<file path="config.mk">
export PLATFORM = asap7
export DESIGN_NAME = hazard_ctrl
export DESIGN_NICKNAME = d
export VERILOG_FILES = /design/src/rtl/hazard_ctrl.sv
export SDC_FILE = /design/constraint.sdc
export NUM_CORES = 1
export LEC_CHECK = 0
export BUFFER_PORTS_ARGS = -buffer_cell BUFx4_ASAP7_75t_R
export CAP_MARGIN = 0
export CORE_UTILIZATION = 45
export CORNER = BC
export DETAILED_ROUTE_END_ITERATION = 16
export PLACE_DENSITY = 0.69
export SETUP_SLACK_MARGIN = 40.0
export SLEW_MARGIN = 15
export SYNTH_ARGS = -nofsm -noshare
export SYNTH_HDL_FRONTEND = slang
export SYNTH_SLANG_ARGS = --single-unit
</file>
<file path="constraint.sdc">
# times in ps, capacitances in fF
create_clock -name CLK -period 290 [get_ports CLK]
set_input_delay 72.5 -clock CLK [delete_from_list [all_inputs] [get_ports CLK]]
set_output_delay 72.5 -clock CLK [all_outputs]
set_load 5 [all_outputs]
</file>
<file path="src/rtl/hazard_ctrl.sv">
// Pipeline hazard controller: load-use stalls, taken-branch flushes, memory-wait holds
// with a timeout into a sticky error state, plus saturating stall/flush counters.
module hazard_ctrl #(
    parameter int unsigned CNT_W        = 16,
    parameter int unsigned FLUSH_CYCLES = 2,
    parameter int unsigned MEM_TIMEOUT  = 255
) (
    input  logic             CLK,
    input  logic             RST_n,
    input  logic             id_valid,
    input  logic             id_use_rs1,
    input  logic             id_use_rs2,
    input  logic [4:0]       id_rs1,
    input  logic [4:0]       id_rs2,
    input  logic             ex_valid,
    input  logic             ex_memrd,
    input  logic [4:0]       ex_rd,
    input  logic             ex_br_taken,
    input  logic             mem_busy,
    output logic             pc_hold,
    output logic             ifid_hold,
    output logic             exmem_hold,
    output logic             ifid_flush,
    output logic             idex_bubble,
    output logic [1:0]       state,
    output logic             err,
    output logic [CNT_W-1:0] stall_cnt,
    output logic [CNT_W-1:0] flush_cnt
);

    typedef enum logic [1:0] {
        StRun     = 2'b00,
        StFlush   = 2'b01,
        StMemWait = 2'b10,
        StError   = 2'b11
    } state_e;

    localparam logic [2:0] FlushInit = 3'(FLUSH_CYCLES - 1);
    localparam logic [8:0] TmoLimit  = 9'(MEM_TIMEOUT);

    state_e           state_q, state_d;
    logic [2:0]       rem_q, rem_d;
    logic             ret_flush_q, ret_flush_d;
    logic [7:0]       tmo_q, tmo_d;
    logic [8:0]       tmo_inc;
    logic             err_q, err_d;
    logic [CNT_W-1:0] stall_q, flushc_q;

    logic load_use;
    logic front_hold, back_hold, flush, lu_bubble;

    assign load_use = id_valid & ex_valid & ex_memrd & (ex_rd != 5'd0) &
                      ((id_use_rs1 & (id_rs1 == ex_rd)) | (id_use_rs2 & (id_rs2 == ex_rd)));
    assign tmo_inc  = {1'b0, tmo_q} + 9'd1;

    always_comb begin
        state_d     = state_q;
        rem_d       = rem_q;
        ret_flush_d = ret_flush_q;
        tmo_d       = tmo_q;
        err_d       = err_q;
        front_hold  = 1'b0;
        back_hold   = 1'b0;
        flush       = 1'b0;
        lu_bubble   = 1'b0;
        unique case (state_q)
            StRun, StFlush: begin
                if (mem_busy) begin
                    front_hold  = 1'b1;
                    back_hold   = 1'b1;
                    ret_flush_d = (state_q == StFlush);
                    tmo_d       = 8'd1;
                    // A one-cycle timeout expires on the very first busy cycle.
                    if (TmoLimit <= 9'd1) begin
                        state_d = StError;
                        err_d   = 1'b1;
                    end else begin
                        state_d = StMemWait;
                    end
                end else if (state_q == StFlush) begin
                    flush = 1'b1;
                    rem_d = rem_q - 3'd1;
                    if (rem_q <= 3'd1) begin
                        rem_d   = 3'd0;
                        state_d = StRun;
                    end
                end else if (ex_br_taken) begin
                    flush = 1'b1;
                    if (FLUSH_CYCLES > 1) begin
                        state_d = StFlush;
                        rem_d   = FlushInit;
                    end
                end else if (load_use) begin
                    front_hold = 1'b1;
                    lu_bubble  = 1'b1;
                end
            end
            StMemWait: begin
                if (mem_busy) begin
                    front_hold = 1'b1;
                    back_hold  = 1'b1;
                    tmo_d      = tmo_inc[7:0];
                    if (tmo_inc >= TmoLimit) begin
                        state_d = StError;
                        err_d   = 1'b1;
                    end
                end else begin
                    tmo_d   = 8'd0;
                    state_d = ret_flush_q ? StFlush : StRun;
                end
            end
            StError: begin
                front_hold = 1'b1;
                back_hold  = 1'b1;
                err_d      = 1'b1;
            end
            default: state_d = StRun;
        endcase
    end

    // Control outputs are forced low while reset is asserted, whatever the inputs.
    assign pc_hold     = RST_n & front_hold;
    assign ifid_hold   = RST_n & front_hold;
    assign exmem_hold  = RST_n & back_hold;
    assign ifid_flush  = RST_n & flush;
    assign idex_bubble = RST_n & (flush | lu_bubble);
    assign state       = state_q;
    assign err         = err_q;
    assign stall_cnt   = stall_q;
    assign flush_cnt   = flushc_q;

    always_ff @(posedge CLK or negedge RST_n) begin
        if (!RST_n) begin
            state_q     <= StRun;
            rem_q       <= 3'd0;
            ret_flush_q <= 1'b0;
            tmo_q       <= 8'd0;
            err_q       <= 1'b0;
            stall_q     <= '0;
            flushc_q    <= '0;
        end else begin
            state_q     <= state_d;
            rem_q       <= rem_d;
            ret_flush_q <= ret_flush_d;
            tmo_q       <= tmo_d;
            err_q       <= err_d;
            if (pc_hold && (stall_q != '1)) begin
                stall_q <= stall_q + CNT_W'(1);
            end
            if (ifid_flush && (flushc_q != '1)) begin
                flushc_q <= flushc_q + CNT_W'(1);
            end
        end
    end

endmodule

</file>
==> impl_results.md, run 1 <==
- Status: complete, no violations
- Crit. End Element: output pin
- Post-DP HPWL: 573 um
- Overall routing resource usage: 7.35%
- Synth Register Bits: 47
- Starting density of the core: 46.3%
- Tcrit/Tclk final: 92.8%
- Top cells by area, synth: DFFASRHQNx1 45%, XNOR2x2 9.8%, INVx1 6.1%, AO21x1 4.4%, XNOR2x1 4.4%
- Max-cap viol count: 0
- Tmin final: 269 ps
- Slew @ Worst Pin: 105 ps
- Die ar.: 129 um2
- Worst VDD drop: 0.00557 V
- Avg Cell Area, Syn: 0.144 um2
- CTS tree: built
- Worst Path Arrival: 197 ps
- Drt first-iter violations: 80
- Cells after Synth: 274
- Yosys cell types: 35
- Antenna diodes: 0
- Global-route wire length before repair: 1220 um
- Post-synth ARST share: 100%
- Final Net Count: 427
- Max-slew violations: 0
- Remaining antenna violation count: 0
- Core Area: 85.3 um2
- Total I/O pin count: 64
- Via count of the routed design: 2823
- Synth warn: 1
- Pleak: 30.3 nW
- DR WL/cell: 1.57 um
- Final setup viols: 0
- Number of hold violations in the final report: 0
- Syn Std Cell Area: 39.5 um2
- Hold buffers post-CTS: 0
- Port Buffer Count: 63
- H-tree depth: 2
- Slew margin rel.: 67.3%
- CP Cell Sequence: BUFx3 > INVx4 > NAND2x1 > AO32x2 > BUFx6f
- Reg2reg end: stall_cnt[10]
- Vias per cell: 5.98
- HP Class: in2async
- Worst Setup Path Type: reg2out
- Area grow syn2layout: 32.6%
- Sequential share of the synthesized area: 45.1%
- Fmax: 3720 MHz
- Final WL: 739 um
- Fillers: 466
- Post-synth top cells: 55 x INVx1, 47 x DFFASRHQNx1, 24 x XNOR2x2, 20 x AO21x1, 13 x OR3x1
- CTS buffer count: 5
- Pwr dens: 18500 nW/um2
- Worst-path maximum fanout: 4
- Area fraction of the dominant cell type after synthesis: 45.1%
- Gr ovfl total: 0
- # DRC: 0
- Clock sink count: 47
- Setup_tns: 0 ps
- Crit path launch type: flop
- Clk root buf: BUFx2
- Top-count cell post-synth: INVx1
- Num rows: 34
- Vias in the first global route: 2748
- Clock Latency Late Sink: 44 ps
- Gp weighted congestion: 0.536
- Critical Path RT: 218 ps
- R2r startpoint: stall_cnt[4]
- Leading area contributor after synthesis: DFFASRHQNx1
- Max incr delay on CP: 59 ps
- Fin worst setup slack: 20.9 ps
- Placement Setup Slack: 14.8 ps
- Max Buffers Root-to-Sink: 2
- Clk slew on worst S/H paths: 35 ps
- Worst R2R Setup Slack: 49 ps
- Clock Skew: 5.36 ps
- DR pass1 iterations: 2
- RSZ-0062 raised after global routing: yes
- Die Wd: 11.4 um
- Reg2reg path depth: 6
- Largest net degree at the start of global routing: 47
- CP max-delay cell: DFFASRHQNx1
- DIE HEIGHT: 11.4 um
- Top FF cell, synth: DFFASRHQNx1
- Share of cells above drive strength 1: 38.9%
## worst max-delay path: cells and delay by family (launching register included)
family	cells	cell delay, ps
AO/OA/AOI/OAI	1	35
flip-flops	1	59
AND/OR/NAND/NOR	1	10
buffers and inverters	3	47
## stage by stage
stage | hold WS, ps | instances | utilization, % | total power [mW] | instance area [um2]
CTS | 21.3 | 470 | 61.2 | 0.964 | 52.2
global route | 20.2 | 472 | 61.4 | 1.00 | 52.3
detailed placement | 37.3 | 450 | 58.5 | 0.821 | 49.9
floorplan | 35.9 | 320 | - | 0.687 | 41.7
finish | 22.4 | 472 | 61.4 | 0.967 | 52.3
global placement | 37.2 | 450 | 58.5 | 0.816 | 49.9
## final cells by class
class	instances	area [um2]	area share (%)
multi-input cells	164	18.8	35.9
flip-flops and latches	47	17.8	34.0
repair buffers	82	8.31	15.9
inverters	56	2.52	4.82
tie cells	47	2.06	3.93
well taps	68	1.98	3.79
clock inverters	3	0.481	0.919
clock buffers	5	0.365	0.697
## layer usage
layer  wire length (um)  part of all wire, %  GRT usage (%)
M7                    0                    0              0
M6                    0                    0              0
M5                   26                  3.5           2.19
M4                  100                   14           3.93
M3                  350                   47           14.2
M2                  261                   35           15.9
## state kept, by name, summed over array words and instances, names as in the netlist
name and cells:
flush_cnt 16, stall_cnt 16, tmo_q 8, rem_q 3
state 2, err 1, ret_flush_q 1
## layout by cell type (no fill, tap or decap), drive strengths merged
cell type   n
AND2        7
XOR2        1
DFFASRHQN  47
INV        58
OR5         5
OA211       2
AND3       14
AND4        8
CKINVDC     1
XNOR2      34
AO31        1
NAND2      11
AOI21       3
OR2         4
OAI21       6
AND5        2
OR4        11
OA21        9
AO32        3
AO21       20
AOI22       1
TIEHI      47
NOR2        5
OR3        15
OAI22       1
AO22        1
BUF        87
## worst max-delay path by stage
stage	start	endpoint	slack, ps	depth (start not counted)
final	state[1]	ifid_hold	21	5
after global routing	state[1]	pc_hold	13	5
after global placement	ex_rd[3]	ifid_hold	15	6
after floorplan	id_rs2[3]	pc_hold	18	7
after CTS	state[1]	ifid_hold	19	5
after detailed placement	ex_rd[3]	ifid_hold	15	6
## repair_timing
| item | 4_1_cts | 5_1_grt |
|---|---|---|
| setup buffers | 11 | 2 |
| pin swaps | 9 | 3 |
| gates resized for setup | 16 | 0 |
| cloned | 1 | 0 |
| setup endpoints to repair | 20 | 7 |
## report_power, final
part	switching (mW)	internal, mW	total [mW]	leakage (nW)
registers	0.0625	0.284	0.346	5.38
clock network	0.0898	0.0320	0.122	0.426
logic	0.245	0.254	0.499	24.5
## cells by family after synthesis
group	Yosys count	share of synthesized area (%)
other	1	0.111
AND/OR/NAND/NOR	81	19.7
XOR/XNOR	35	14.6
flip-flops	47	45.1
AO/OA/AOI/OAI	47	12.6
buffers and inverters	63	7.91
No activity file was read; power rests on OpenSTA's default activity.
==> inputs of run 2 (changes only) <==
--- a/constraint.sdc
+++ b/constraint.sdc
@@ -4,2 +4,2 @@
 set_output_delay 72.5 -clock CLK [all_outputs]
-set_load 5 [all_outputs]
+set_load 0.5 [all_outputs]
==> impl_results.md, run 2 (same netlist as run 1, synthesis figures left out) <==
- Total I/O pin count: 64 (unchanged)
- Share of cells above drive strength 1: 38.0% (-0.90 points)
- DR WL/cell: 1.57 um (+0.21%)
- Crit. End Element: output pin
- Vias per cell: 5.99 (+0.11%)
- Pleak: 30.0 nW (-0.95%)
- Fmax: 3700 MHz (-0.36%)
- # DRC: 0 (unchanged)
- DR pass1 iterations: 3 (+1)
- FF/Latch Area: 17.8 um2 (unchanged)
- Hold buffers post-CTS: 0 (unchanged)
- Max-slew violations: 0 (unchanged)
- Starting density of the core: 46.3% (unchanged)
- Antenna diodes: 0 (unchanged)
- Fillers: 458 (-1.7%)
- H-tree depth: 2 (unchanged)
- Reg2reg path depth: 7 (+1)
- Worst Setup Path Type: reg2out
- Clock Skew: 4.67 ps (-0.694 ps)
- Area grow syn2layout: 31.2%
- Number of hold violations in the final report: 0 (unchanged)
- Port Buffer Count: 63 (unchanged)
- Clk slew on worst S/H paths: 30 ps (-5 ps)
- Reg2reg end: stall_cnt[13]
- Final Net Count: 426 (-0.23%)
- Via count of the routed design: 2820 (-0.11%)
- CTS buffer count: 5 (unchanged)
- Post-DP HPWL: 558 um (-2.5%)
- Num rows: 34 (unchanged)
- Clock Latency Late Sink: 42 ps (-2 ps)
- Tmin final: 270 ps (+0.975 ps)
- Commonest non-fill, non-tap cell in the layout: BUFx4
- Crit path launch type: flop
- Drt first-iter violations: 66 (-18%)
- Gr ovfl total: 0 (unchanged)
- Critical Path RT: 218 ps (about the same)
- R2r startpoint: stall_cnt[4]
- Max Buffers Root-to-Sink: 2 (unchanged)
- Die Wd: 11.4 um (unchanged)
- Vias in the first global route: 2699 (-1.8%)
- Most frequent cells in the layout: 57 x BUFx4, 54 x INVx1, 47 x DFFASRHQNx1, 47 x TIEHIx1, 24 x XNOR2x2
- Worst VDD drop: 0.00508 V (-8.8%)
- CP max-delay cell: DFFASRHQNx1
- Pwr dens: 16700 nW/um2 (-9.5%)
- CTS tree: built
- Worst-path maximum fanout: 5 (+1)
- Worst Path Arrival: 198 ps (about the same)
- Worst R2R Setup Slack: 44 ps (-5 ps)
- Slew margin rel.: 69.1% (+1.9 points)
- Combined area of the multi-input logic cells: 18.7 um2 (-0.70%)
- Max-cap viol count: 0 (unchanged)
- Core Area: 85.3 um2 (unchanged)
- RSZ-0062 raised after global routing: yes
- Overall routing resource usage: 7.27% (-0.081 points)
- Slew @ Worst Pin: 98.8 ps (-5.99 ps)
- Fin util: 60.7% (-0.63 points)
- Remaining antenna violation count: 0 (unchanged)
- Max incr delay on CP: 63 ps (+4 ps)
- Clk root buf: BUFx2
- Global-route wire length before repair: 1200 um (-1.6%)
- Die ar.: 129 um2 (unchanged)
- Setup_tns: 0 ps (unchanged)
- Final setup viols: 0 (unchanged)
- Tcrit/Tclk final: 93.1% (+0.34 points)
- DIE HEIGHT: 11.4 um (unchanged)
- Final WL: 739 um (unchanged)
- CP Cell Sequence: NAND2x2 > AND5x1 > AND3x1 > AO21x1 > BUFx4f
- Largest net degree at the start of global routing: 42 (-11%)
- HP Class: in2async
- Gp weighted congestion: 0.536 (about the same)
- Status: complete, no violations
- Clock sink count: 47 (unchanged)
[run 2: changes by cell type in the layout (fill, tap and decap cells not counted), moves of 2 or more]
cell    delta
BUFx4f     +4
BUFx3      -2
BUFx6f     -2
INVx4      -2
[run 2: timing repair]
action / in CTS / in global routing
cloned: 1 / 0
endpoints found under the setup margin: 20 / 5
pin swaps: 13 / 3
setup buffers: 9 / 3
resized for setup: 11 / 2
[run 2: critical path: cells and delay by family, from the launching register on]
kind	cells	cell delay, ps
AOI/OAI and AO/OA	1	15
DFF	1	63
buffers and inverters	1	13
and+or+nand+nor	3	65
[run 2: worst max-delay path by stage]
stage | from | to | slack (ps) | depth (start not counted)
after global routing | state[1] | idex_bubble | 13 | 5
after detailed placement | ex_rd[3] | ifid_hold | 19 | 6
after global placement | ex_rd[3] | ifid_hold | 20 | 6
after CTS | state[1] | idex_bubble | 20 | 5
after floorplan | id_rs2[3] | pc_hold | 24 | 7
final | state[1] | idex_bubble | 20 | 5
[run 2: report_power, final]
part,switching [mW],internal (mW),total (mW)
sequential,0.0639,0.284,0.348
clock,0.0804,0.0319,0.112
combinational,0.160,0.246,0.406
[run 2: metal layers]
metal | vias to the layer above | wire length [um] | GRT usage [%] | share of wire, %
M1 | 1096 | - | - | -
M2 | 1544 | 279 | 15.6 | 38
M3 | 147 | 352 | 14.4 | 48
M4 | 33 | 81 | 3.67 | 11
M5 | 0 | 25 | 2.12 | 3.4
M6 | 0 | 0 | 0 | 0
M7 | - | 0 | 0 | 0
[run 2: stage by stage]
stage	hold WS, ps	instances	power, mW	worst slack [ps]	area, um2
after floorplan	35.9	320	0.604	23.7	41.6
after global placement	37.2	450	0.728	19.9	49.8
after detailed placement	37.2	450	0.733	18.6	49.8
after CTS	26.3	468	0.863	19.7	51.5
after global routing	24.5	471	0.897	13.1	51.8
final	26.7	471	0.866	19.9	51.8
[run 2: cell type report]
class                      instances  share of cell area (%)
inverter                          56                    4.79
tap                               68                    3.83
multi-input combinational        164                    36.0
clock buffer                       6                   0.845
tie                               47                    3.97
timing repair buffer              81                    15.9
sequential                        47                    34.4
clock inverter                     2                   0.282
==> inputs of run 3 (changes only) <==
Settings changed: MAX_ROUTING_LAYER set to M5.
==> impl_results.md, run 3 (same netlist as run 1, synthesis figures left out) <==
- Status: complete, no violations
- Fillers: 460 (+0.44%)
- DR pass1 iterations: 4 (+1)
- Total power: 895 uW (+3.4%)
- Port Buffer Count: 63 (unchanged)
- Fin util: 61.7% (+0.96 points)
- Die Wd: 11.4 um (unchanged)
- Slew @ Worst Pin: 94.7 ps (-4.04 ps)
- DR WL/cell: 1.56 um (-0.33%)
- Num rows: 34 (unchanged)
- Post-DP HPWL: 566 um (+1.4%)
- Most frequent cells in the layout: 53 x INVx1, 47 x DFFASRHQNx1, 47 x TIEHIx1
- Top Family by Delay on Critical Path: simple AND/OR/NAND/NOR gates
- Area grow syn2layout: 33.3%
- Clock Latency Late Sink: 41 ps (about the same)
- Overall routing resource usage: 9.34% (+2.1 points)
- Crit. End Element: output pin
- Hold slack final: 29.0 ps (+2.33 ps)
- Clk slew on worst S/H paths: 29 ps (-2 ps)
- Setup_tns: 0 ps (unchanged)
- Slew margin rel.: 70.4% (+1.3 points)
- Crit path launch type: input port
- Total I/O pin count: 64 (unchanged)
- Remaining antenna violation count: 0 (unchanged)
- Pleak: 30.6 nW (+2.0%)
- Buf/Inv on CP: 2 (+1)
- CTS buffer count: 5 (unchanged)
- RSZ-0062 raised after global routing: yes
- Largest net degree at the start of global routing: 42 (unchanged)
- Clock Skew: 3.60 ps (-1.07 ps)
- Max incr delay on CP: 34 ps (-29 ps)
- Final Net Count: 426 (unchanged)
- Fmax: 3820 MHz (+3.1%)
- Gr ovfl total: 0 (unchanged)
- CP Cell Sequence: BUFx12f > OR5x1 > AND5x2 > AO32x2 > BUFx6f
- Commonest non-fill, non-tap cell in the layout: INVx1
- Antenna diodes: 0 (unchanged)
- Max-slew violations: 0 (unchanged)
- Worst VDD drop: 0.00551 V (+8.4%)
- CTS tree: built
- Drt first-iter violations: 63 (-4.5%)
- Die ar.: 129 um2 (unchanged)
- Pwr dens: 17000 nW/um2 (+1.8%)
- Via count of the routed design: 2798 (-0.78%)
- Share of cells above drive strength 1: 38.6% (+0.59 points)
- Starting density of the core: 46.3% (unchanged)
- # DRC: 0 (unchanged)
- Vias per cell: 5.95 (-0.57%)
- Clock sink count: 47 (unchanged)
- Critical Path RT: 218 ps (about the same)
- CP max-delay cell: OR5x1
- Worst-path maximum fanout: 3 (-2)
- HP Class: in2async
- Core Area: 85.3 um2 (unchanged)
- H-tree depth: 2 (unchanged)
- Worst Setup Path Type: in2out
- Final WL: 735 um (-0.54%)
- DIE HEIGHT: 11.4 um (unchanged)
- Tmin final: 262 ps (-8.09 ps)
- Global-route wire length before repair: 1180 um (-1.6%)
- Clk root buf: BUFx2
- Tcrit/Tclk final: 90.4% (-2.8 points)
- Vias in the first global route: 2714 (+0.56%)
- Gp weighted congestion: 0.576 (+7.5%)
- Max-cap viol count: 0 (unchanged)
- Worst Path Arrival: 190 ps (-8 ps)
- Number of hold violations in the final report: 0 (unchanged)
- Max Buffers Root-to-Sink: 2 (unchanged)
- Final setup viols: 0 (unchanged)
## run 3: final cells by class
cell class / count / area (um2) / share of cell area, %
multi-input cells: 164 / 18.9 / 35.9
flip-flops and latches: 47 / 17.8 / 33.9
repair buffers: 81 / 8.59 / 16.3
inverters: 56 / 2.49 / 4.74
tie cells: 47 / 2.06 / 3.91
well taps: 68 / 1.98 / 3.77
clock buffers: 7 / 0.773 / 1.47
## run 3: stage by stage
stage	setup slack (ps)	instances	area [um2]
after floorplan	23.7	320	41.6
after CTS	29.2	470	52.5
after global placement	19.9	450	49.8
final	28.0	470	52.6
after global routing	23.4	470	52.6
after detailed placement	18.7	450	49.8
## run 3: repair_timing
action,4_1_cts,5_1_grt
cloned,1,0
endpoints found under the hold margin,0,0
setup buffers,12,0
gates resized for setup,31,2
hold buffers,0,0
setup endpoints to repair,20,5
pin swaps,24,1
## run 3: worst reg2reg max path, delay by kind of cell, from the launching register on
| kind | cells | stage delay, ps |
|---|---|---|
| flops | 1 | 52 |
| xor+xnor | 1 | 16 |
| buf+inv | 2 | 28 |
| simple gates | 4 | 135 |
## run 3: report_power, final
group | switching, mW | leakage, nW | internal (mW) | total (mW)
logic | 0.162 | 24.6 | 0.250 | 0.412
registers | 0.0620 | 5.38 | 0.284 | 0.346
clock network | 0.0757 | 0.598 | 0.0624 | 0.138
total | 0.299 | 30.6 | 0.596 | 0.895
## run 3: routing by layer
metal  GRT usage [%]  routed length, um
M7                 -                  0
M6                 -                  0
M5              2.09                 24
M4              2.94                 78
M3              14.6                358
M2              15.5                273
## run 3: path summary, 6_finish.rpt
kind / cells past startpoint / start / slack (ps) / end
worst max-delay path: 5 / ex_rd[4] / 28 / ifid_hold
worst min-delay path: 1 / RST_n / 29 / flush_cnt[11]
worst max register to register: 7 / stall_cnt[4] / 47 / stall_cnt[13]
min in group CLK: 1 / err / 38 / err
worst min register to register: 1 / err / 38 / err
max in group asynchronous: 2 / RST_n / 196 / tmo_q[2]
